**config.mk**
```make
export PLATFORM = ihp-sg13g2
export DESIGN_NAME = six_bit_signed_alu
export DESIGN_NICKNAME = d
export VERILOG_FILES = /design/src/rtl/six_bit_signed_alu.sv
export SDC_FILE = /design/constraint.sdc
export NUM_CORES = 1
export LEC_CHECK = 0
export ABC_AREA = 1
export BUFFER_PORTS_ARGS = -buffer_cell sg13g2_buf_2
export CELL_PAD_IN_SITES_DETAIL_PLACEMENT = 1
export CELL_PAD_IN_SITES_GLOBAL_PLACEMENT = 1
export CORE_MARGIN = 20
export CORE_UTILIZATION = 25
export CTS_BUF_LIST = sg13g2_buf_8 sg13g2_buf_16
export DETAILED_ROUTE_END_ITERATION = 7
export HOLD_SLACK_MARGIN = 0.05
export MAX_ROUTING_LAYER = Metal4
export PLACE_DENSITY_LB_ADDON = 0.1
export REMOVE_ABC_BUFFERS = 1
export SYNTH_ARGS = -nofsm -noshare
export SYNTH_HDL_FRONTEND = slang
export SYNTH_SLANG_ARGS = --single-unit
```
**constraint.sdc**
```tcl
create_clock -name clk -period 5.2 [get_ports clk]
set_input_delay 0.52 -clock clk [delete_from_list [all_inputs] [get_ports clk]]
set_output_delay 0.52 -clock clk [all_outputs]
set_load 0.1 [all_outputs]
```
**src/rtl/six_bit_signed_alu.sv**
```systemverilog
// six_bit_signed_alu: 6-bit two's-complement ALU (MUL / ADD / SUB / DIV) with a
// single registered result stage plus ovf / zero / dz status flags.
// Optional build macro: ALU_SATURATE_EN clamps overflowing results to the
// nearest representable value instead of letting them wrap.
module six_bit_signed_alu #(
    parameter int WIDTH = 6
) (
    input  logic             clk,
    input  logic             rst,
    input  logic             in_valid,
    input  logic [WIDTH-1:0] a,
    input  logic [WIDTH-1:0] b,
    input  logic [1:0]       op,
    output logic [WIDTH-1:0] s,
    output logic             out_valid,
    output logic             ovf,
    output logic             zero,
    output logic             dz
);

    localparam int FULL_W = 2 * WIDTH;

    // Signed range limits of the result, expressed at full internal width.
    localparam logic signed [FULL_W-1:0] MAX_VAL = {{(WIDTH + 1){1'b0}}, {(WIDTH - 1){1'b1}}};
    localparam logic signed [FULL_W-1:0] MIN_VAL = {{(WIDTH + 1){1'b1}}, {(WIDTH - 1){1'b0}}};

    localparam logic [1:0] OP_MUL = 2'd0;
    localparam logic [1:0] OP_ADD = 2'd1;
    localparam logic [1:0] OP_SUB = 2'd2;
    localparam logic [1:0] OP_DIV = 2'd3;

    logic signed [FULL_W-1:0] aExt;
    logic signed [FULL_W-1:0] bExt;
    logic signed [FULL_W-1:0] fullResult;

    logic [WIDTH-1:0] s_d;
    logic             ovf_d;
    logic             zero_d;
    logic             dz_d;

    logic [WIDTH-1:0] s_q;
    logic             valid_q;
    logic             ovf_q;
    logic             zero_q;
    logic             dz_q;

    // Compute the exact result at double width so every op (including the
    // -32 / -1 quotient) can be range-checked against the 6-bit signed window.
    always_comb begin
        aExt       = $signed({{WIDTH{a[WIDTH-1]}}, a});
        bExt       = $signed({{WIDTH{b[WIDTH-1]}}, b});
        fullResult = '0;
        dz_d       = 1'b0;
        case (op)
            OP_MUL: fullResult = aExt * bExt;
            OP_ADD: fullResult = aExt + bExt;
            OP_SUB: fullResult = aExt - bExt;
            OP_DIV: begin
                if (b == '0) begin
                    dz_d = 1'b1;
                end else begin
                    fullResult = aExt / bExt;
                end
            end
            default: fullResult = '0;
        endcase

        ovf_d = (fullResult > MAX_VAL) || (fullResult < MIN_VAL);
        s_d   = fullResult[WIDTH-1:0];
`ifdef ALU_SATURATE_EN
        // An overflowing result is never zero, so its sign bit alone tells
        // which rail to clamp to.
        if (ovf_d) begin
            if (!fullResult[FULL_W-1]) begin
                s_d = {1'b0, {(WIDTH - 1){1'b1}}};
            end else begin
                s_d = {1'b1, {(WIDTH - 1){1'b0}}};
            end
        end
`endif
        zero_d = (s_d == '0);
    end

    // Output stage: capture a new result on in_valid, otherwise hold it and
    // drop out_valid; reset wins over everything.
    always_ff @(posedge clk) begin
        if (rst) begin
            s_q     <= '0;
            valid_q <= 1'b0;
            ovf_q   <= 1'b0;
            zero_q  <= 1'b0;
            dz_q    <= 1'b0;
        end else if (in_valid) begin
            s_q     <= s_d;
            valid_q <= 1'b1;
            ovf_q   <= ovf_d;
            zero_q  <= zero_d;
            dz_q    <= dz_d;
        end else begin
            valid_q <= 1'b0;
        end
    end

    assign s         = s_q;
    assign out_valid = valid_q;
    assign ovf       = ovf_q;
    assign zero      = zero_q;
    assign dz        = dz_q;

endmodule

```
==> results of run 1 <==
## flip-flops by register name, indices dropped and copies added (netlist names)
| signal | count |
|---|---|
| ovf | 1 |
| out_valid | 1 |
| s | 6 |
| dz | 1 |
| zero | 1 |
## metrics by stage
| step | instances | power [mW] | cell area (µm²) | setup WS (ns) |
|---|---|---|---|---|
| 6_report | 622 | 0.5831 | 6042 | 0.9146 |
| 5_1_grt | 622 | 0.6376 | 6042 | 0.3731 |
| 4_1_cts | 622 | 0.5887 | 6042 | 0.8213 |
| 3_5_place_dp | 619 | 0.5266 | 5971 | 0.6978 |
| 3_3_place_gp | 619 | 0.5224 | 5971 | 0.7152 |
| 2_1_floorplan | 578 | 0.4345 | 5626 | 1.638 |
## where the power goes
group	switching (mW)	internal [mW]
clock network	0.0181	0.0424
logic	0.256	0.151
registers	0.00210	0.112
## final cells by class
class,instances,share of cell area (%)
clock buffers,3,1.171
inverters,73,6.997
multi-input cells,485,76.82
flip-flops and latches,10,8.108
tie cells,10,1.201
repair buffers,41,5.706
## per-layer routing
layer / track usage [%] / wire [µm] / up-vias
Metal5: - / 0 / -
Metal4: 0.01219 / 30 / 0
Metal3: 9.193 / 6984 / 10
Metal2: 12.68 / 7783 / 1577
Metal1: - / - / 1939
## worst max path at each step
stage | from | end | slack (ns) | depth (start not counted)
2_1_floorplan | b[5] | zero | 1.64 | 45
3_3_place_gp | b[5] | zero | 0.72 | 45
3_5_place_dp | b[5] | zero | 0.70 | 45
4_1_cts | b[5] | zero | 0.82 | 45
5_1_grt | b[5] | zero | 0.37 | 45
6_report | b[5] | zero | 0.91 | 47
## worst max-delay path: cells and delay by family
kind / cells / cell delay (ns)
AND/OR/NAND/NOR: 37 / 2.79
buffers and inverters: 5 / 0.52
AO/OA/AOI/OAI: 5 / 0.46
## placed cells by master (no fill, tap or decap), types with 11 or more instances in the layout
cell type and count:
sg13g2_nand2_1 124, sg13g2_inv_1 63, sg13g2_a21oi_1 48, sg13g2_nor2_1 48, sg13g2_nand3_1 46, sg13g2_xnor2_1 44
sg13g2_o21ai_1 32, sg13g2_buf_2 26, sg13g2_nand2_2 25, sg13g2_xor2_1 25, sg13g2_nand2b_1 17, sg13g2_buf_1 15
sg13g2_nor2b_1 14, sg13g2_a22oi_1 11
## kinds of logic (layout without fill, tap and decap cells)
logic type,after synthesis,in the layout
AND/OR/NAND/NOR,315,315
AO/OA/AOI/OAI,101,101
buffers and inverters,90,117
XOR/XNOR,69,69
flip-flops,10,10
other,1,10
==> qor.txt, run 1 <==
I/O Pins: 27
overall track demand over capacity in global routing: 7.462%
relative area change from synthesis to final layout: 4.225%
final count of pins violating max slew: 0
count of final setup violators: 0
port bufs: 26
area used by multi-input combinational logic: 0.004641 mm²
Max transition margin: 84.77%
final-layout fill cell count: 1838
result of the run: complete, no violations
most instantiated flip-flop cell in the synthesis netlist: sg13g2_dfrbpq_1
die outline area: 0.03697 mm²
Synth top area share: 15.53%
number of buffers added to fix hold violations after cts: 0
final-layout setup total negative slack: 0 ns
post-route worst hold slack: 0.3260 ns
category of the worst setup path launch point: input pin
Simple-Gate Fraction of Synth Area: 45.86%
Post-DRT Antenna Nets: 0
synthesized-area fraction occupied by ao, oa, aoi and oai cells: 16.93%
Worst Path Class, Setup: in -> reg
buffer depth of the longest clock path: 2
startpoint of the most critical register-to-register path: zero
post-synth top area cell: sg13g2_nand2_1
starting DRC count in detailed routing: 116
standard-cell rows: 39
Final Routed Wirelength: 14800 µm
via total after detailed routing: 3526
stage delay of the slowest cell on the critical path: 0.21 ns
share of post-route cells with drive strength above 1: 13.67%
netlist area before placement: 0.005797 mm²
type of element capturing the critical path: flip-flop
effective utilization at floorplan: 25.93%
YS warnings: 1
number of cells on the worst reg-to-reg path: 2
proportion of synthesized chip area in sequential cells: 8.451%
vias in the first global route: 3833
Seq cells post-synth: 10
Max Cap Viol: 0
worst-margin pin slew: 0.3820 ns
horizontal die dimension: 192.3 µm
Pleak: 970.0 nW
PostCTS Resize Cnt: 0
ANT cells: 0
Post-DP HPWL: 13230 µm
vias per inst: 5.669
post-route clock period utilization: 82.41%
kind of path behind the tightest hold check: reg -> reg
tapcell count: 0
mux contribution to synthesized area: 0%
final critical-path required period: 4.285 ns
endpoint of the lowest-slack register-to-register path: zero
final RePlAce weighted congestion: 0.5941
number of distinct library cells after synthesis: 32
cell with the most instances after synthesis: sg13g2_nand2_1
cell type of the slowest stage on the worst timing path: sg13g2_buf_1
Root Driver: sg13g2_buf_8
vertical extent of the die: 192.3 µm
highest attainable clock frequency: 233.3 MHz
xor-xnor portion of the synthesized cell area: 17.28%
CTS sink count: 10
Setup Buffers After CTS: 0
number of max-fanout violations in the final report: 0
R2R Setup Slk: 4.74 ns
worst supply voltage drop on vdd: 1148 µV
layout net count: 641
RSZ-0062 raised after global routing: false
remaining routing DRC violations: 0
initial antenna violation count: 0
power density of the placed cells: 96.51 mW/mm²
Worst Path Required: 5.20 ns
most frequent cell on the critical path: sg13g2_nand2_2
Inserted Clock Buffers: 3
endpoint of the worst hold-timing path: s[3]
combined flip-flop and latch cell area: 489.9 µm²
maximum fanout along the worst path: 8
synthesized instance count: 586
clk_skew: 0 ns
H-tree levels: 1
count of TritonRoute iterations in the first routing pass: 4
Worst Min Path Start: s[3]
syn_area_per_cell: 9.893 µm²
Hold Fails Final Rpt: 0
maximum number of pins on one net before global-route repair: 9
clock tree from TritonCTS: built
clock transition time at the flip-flop clock pins of the worst setup and hold paths: 0.02 ns
WL per Instance: 23.79 µm
Util after Layout: 27.02%
worst hold path depth: 2
combinational family with the most area after synthesis: simple AND/OR/NAND/NOR gates
global-route wire length before repair: 23570 µm
insertion delay to the later sink of the worst-skew pair: 0.12 ns
WP data arrival: 4.29 ns
most used standard cells in the synthesized netlist: sg13g2_nand2_1, sg13g2_inv_1, sg13g2_a21oi_1, sg13g2_nor2_1, sg13g2_nand3_1
cell types occupying the most area after synthesis: sg13g2_nand2_1, sg13g2_xnor2_1, sg13g2_dfrbpq_1, sg13g2_a21oi_1, sg13g2_nand3_1
Core ar.: 0.02236 mm²
Overflow after GRT: 0
No activity file was read; power rests on OpenSTA's default activity.
==> inputs of run 2 (changes only) <==
- clock period: 5.2 -> 4.35 ns (I/O delays scaled with it)
==> qor.txt, run 2 (same netlist as run 1, synthesis figures left out) <==
Max transition margin: 83.58%
die outline area: 0.03697 mm²
power density of the placed cells: 113.9 mW/mm²
type of element capturing the critical path: flip-flop
Core ar.: 0.02236 mm²
number of cells on the worst reg-to-reg path: 2
area of all placed cells without fillers: 0.006178 mm²
Max Cap Viol: 0
Post-DRT Antenna Nets: 0
global-route wire length before repair: 24050 µm
clock tree from TritonCTS: built
startpoint of the most critical register-to-register path: zero
effective utilization at floorplan: 25.93%
most frequent cell on the critical path: sg13g2_nand2_2
maximum number of pins on one net before global-route repair: 9
Post-DP HPWL: 13260 µm
critical path startpoint: a[1]
kind of path behind the tightest hold check: reg -> reg
RSZ-0062 raised after global routing: false
tapcell count: 0
final critical-path required period: 3.892 ns
highest attainable clock frequency: 256.9 MHz
post-layout power: 0.7036 mW
cell area after placement: 0.006022 mm²
vertical extent of the die: 192.3 µm
result of the run: complete, no violations
maximum fanout along the worst path: 6
relative area change from synthesis to final layout: 6.573%
clk_skew: 0 ns
standard-cell rows: 39
H-tree levels: 1
share of post-route cells with drive strength above 1: 14.44%
worst supply voltage drop on vdd: 1378 µV
layout net count: 656
Pleak: 963.3 nW
port bufs: 26
final-layout setup total negative slack: 0 ns
stage delay of the slowest cell on the critical path: 0.17 ns
Final Routed Wirelength: 14970 µm
WL per Instance: 23.50 µm
commonest cells after routing, fill and taps aside: sg13g2_nand2_1, sg13g2_inv_1, sg13g2_nor2_1, sg13g2_a21oi_1, sg13g2_nand3_1
Inserted Clock Buffers: 3
overall track demand over capacity in global routing: 7.566%
count of TritonRoute iterations in the first routing pass: 4
Hold Fails Final Rpt: 0
flip-flop count of the largest register after layout: 6
number of max-fanout violations in the final report: 0
Worst Min Path Start: zero
cell type of the slowest stage on the worst timing path: sg13g2_o21ai_1
category of the worst setup path launch point: input pin
CTS sink count: 10
horizontal die dimension: 192.3 µm
via total after detailed routing: 3557
end point of the critical path: zero
remaining routing DRC violations: 0
post-route clock period utilization: 89.47%
WP data arrival: 3.89 ns
buffer depth of the longest clock path: 2
final RePlAce weighted congestion: 0.5929
Worst Path Required: 4.35 ns
I/O Pins: 27
final count of pins violating max slew: 0
initial antenna violation count: 0
count of final setup violators: 0
Root Driver: sg13g2_buf_8
vias in the first global route: 3917
Util after Layout: 27.63%
ANT cells: 0
starting DRC count in detailed routing: 105
Worst Path Class, Setup: in -> reg
most frequent standard cell in the layout excluding fill and tap cells: sg13g2_nand2_1
vias per inst: 5.584
clock transition time at the flip-flop clock pins of the worst setup and hold paths: 0.02 ns
insertion delay to the later sink of the worst-skew pair: 0.12 ns
worst-margin pin slew: 0.4118 ns
endpoint of the lowest-slack register-to-register path: zero
Overflow after GRT: 0
R2R Setup Slk: 3.90 ns
## run 2: layout make-up
class | count | area, µm²
repair buffers | 56 | 455.4
clock buffers | 3 | 70.76
tie cells | 10 | 72.58
flip-flops and latches | 10 | 489.9
multi-input cells | 485 | 4661
fillers | 1837 | 16180
inverters | 73 | 428.2
## run 2: where the power goes
group / internal (mW) / switching [mW] / total [mW]
logic: 0.185 / 0.308 / 0.494
registers: 0.134 / 0.00238 / 0.137
clock network: 0.0507 / 0.0218 / 0.0733
## run 2: critical path, delay by kind of cell
kind | cells | cell delay (ns)
AND/OR/NAND/NOR | 32 | 2.49
AO/OA/AOI/OAI | 5 | 0.59
buffers and inverters | 3 | 0.25
XOR/XNOR | 1 | 0.12
## run 2: worst min-delay path by stage
stage           end  slack, ns  cells after the start
6_report       zero       0.32                      2
5_1_grt        s[5]       0.35                      2
3_3_place_gp   s[4]       0.32                      2
4_1_cts        s[1]       0.33                      2
3_5_place_dp   s[4]       0.32                      2
2_1_floorplan  zero       0.48                      1
## run 2: routing by layer
layer   track usage, %  share of wire, %  routed length, µm  up-vias
Metal5               -                 0                  0        -
Metal4               0              0.33                 50        0
Metal3           9.372                47               7103       12
Metal2           12.80                52               7813     1571
Metal1               -                 -                  -     1974
## run 2: timing repair
action                     in CTS  in global routing
setup buffers                   0                  8
resized for setup               0                  7
setup endpoints to repair       0                  4
hold buffers                    0                  0
## run 2: metrics by stage
stage / worst slack, ns / instances / hold WS, ns
after CTS: 0.2113 / 629 / 0.3293
after global placement: 0.2108 / 626 / 0.3177
after global routing: 0.01075 / 637 / 0.3473
final: 0.4580 / 637 / 0.3204
after detailed placement: 0.08489 / 626 / 0.3194
after floorplan: 0.8726 / 578 / 0.4849
==> inputs of run 3 (changes only) <==
- CORE_MARGIN: 20 -> 25
- SLEW_MARGIN: not set -> 5
==> qor.txt, run 3 (same netlist as run 1, synthesis figures left out) <==
global-route wire length before repair: 24240 µm
CP top delay family: simple AND/OR/NAND/NOR gates
flip-flop count of the largest register after layout: 6
Metal3 usage in global routing: 8.237%
die outline area: 0.04092 mm²
number of max-fanout violations in the final report: 0
Max Cap Viol: 0
count of TritonRoute iterations in the first routing pass: 4
count of final setup violators: 0
I/O Pins: 27
layout net count: 663
Core ar.: 0.02236 mm²
Hold Fails Final Rpt: 0
Post-DRT Antenna Nets: 0
clk_skew: 0 ns
peak-usage layer in the global routing report: Metal2
Post-DP HPWL: 13450 µm
post-route worst hold slack: 0.3264 ns
relative area change from synthesis to final layout: 7.574%
most frequent standard cell in the layout excluding fill and tap cells: sg13g2_nand2_1
horizontal die dimension: 202.3 µm
effective utilization at floorplan: 25.93%
insertion delay to the later sink of the worst-skew pair: 0.12 ns
maximum number of pins on one net before global-route repair: 9
stage delay of the slowest cell on the critical path: 0.18 ns
Worst Min Path Start: zero
worst supply voltage drop on vdd: 1750 µV
GR Metal2 Demand/Resource: 11.58%
clock tree from TritonCTS: built
Worst Path Buf+Inv: 5
type of element capturing the critical path: flip-flop
via total after detailed routing: 3641
final count of pins violating max slew: 0
commonest cells after routing, fill and taps aside: sg13g2_nand2_1, sg13g2_inv_1, sg13g2_a21oi_1, sg13g2_nor2_1, sg13g2_nand3_1
post-route clock period utilization: 90.96%
proportion of power drawn by the clock network: 10.4%
kind of path behind the tightest hold check: reg -> reg
Pint: 0.3730 mW
vertical extent of the die: 202.3 µm
Max transition margin: 84.52%
result of the run: complete, no violations
final-layout setup total negative slack: 0 ns
power density of the placed cells: 114.3 mW/mm²
tapcell count: 0
critical path startpoint: a[1]
CTS sink count: 10
category of the worst setup path launch point: input pin
port bufs: 26
share of post-route cells with drive strength above 1: 14.44%
final critical-path required period: 3.957 ns
highest attainable clock frequency: 252.7 MHz
maximum fanout along the worst path: 6
Sw Ratio: 47.55%
vias in the first global route: 3935
clock transition time at the flip-flop clock pins of the worst setup and hold paths: 0.02 ns
buffer depth of the longest clock path: 2
Pleak: 951.6 nW
standard-cell rows: 39
most frequent cell on the critical path: sg13g2_nand2_2
H-tree levels: 1
Inserted Clock Buffers: 3
WP data arrival: 3.96 ns
net load switching power: 0.3390 mW
vias per inst: 5.654
starting DRC count in detailed routing: 132
Worst Path Required: 4.36 ns
Worst Path Class, Setup: in -> reg
cell type of the slowest stage on the worst timing path: sg13g2_o21ai_1
worst-margin pin slew: 0.3883 ns
Overflow after GRT: 0
final RePlAce weighted congestion: 0.6255
remaining routing DRC violations: 0
Root Driver: sg13g2_buf_8
Seq pwr share: 19.2%
overall track demand over capacity in global routing: 6.743%
startpoint of the most critical register-to-register path: s[2]
Metal4 Use GR: 0%
Final Routed Wirelength: 15210 µm
ANT cells: 0
WL per Instance: 23.61 µm
initial antenna violation count: 0
relative contribution of combinational cells to total power: 70.4%
## run 3: per-layer routing
layer | wire [µm] | vias to the layer above
Metal5 | 0 | -
Metal2 | 7963 | 1649
Metal3 | 7171 | 12
Metal4 | 70 | 0
Metal1 | - | 1980
## run 3: final timing paths
kind | slack (ns) | cells after the start | end
worst min-delay path | 0.33 | 2 | zero
worst min register to register | 0.33 | 2 | zero
worst max register to register | 3.87 | 2 | s[2]
worst max-delay path | 0.39 | 43 | zero
## run 3: what timing repair did
item,CTS,global route
hold buffers,0,0
hold endpoints to repair,0,0
setup endpoints to repair,0,6
gates resized for setup,0,10
setup buffers,0,16
## run 3: final cells by class
class / count / area (µm²)
clock buffers: 3 / 70.76
fillers: 1878 / 16120
inverters: 73 / 428.2
multi-input cells: 485 / 4661
flip-flops and latches: 10 / 489.9
tie cells: 10 / 72.58
repair buffers: 63 / 513.5
## run 3: through the flow
step	setup slack, ns	cell area, µm²	util, %	power, mW	cells
detailed placement	0.09074	6015	26.90	0.6340	625
global route	-0.03859	6236	27.89	0.7768	644
CTS	0.2101	6086	27.22	0.7092	628
finish	0.3934	6236	27.89	0.7130	644
global placement	0.1634	6015	26.90	0.6274	625
floorplan	0.8726	5626	-	0.5194	578
## run 3: power groups by stage
stage | combinational, mW | clock [mW] | sequential (mW)
2_1_floorplan | 0.355 | 0 | 0.164
3_3_place_gp | 0.489 | 0 | 0.138
3_5_place_dp | 0.496 | 0 | 0.138
4_1_cts | 0.497 | 0.0748 | 0.137
5_1_grt | 0.561 | 0.0775 | 0.138
6_report | 0.502 | 0.0738 | 0.137
## run 3: worst min-delay path, stage by stage (launching register included)
cell,delay (ns)
sg13g2_dfrbpq_1,0.18
sg13g2_nand2_1,0.06
sg13g2_a21oi_2,0.05
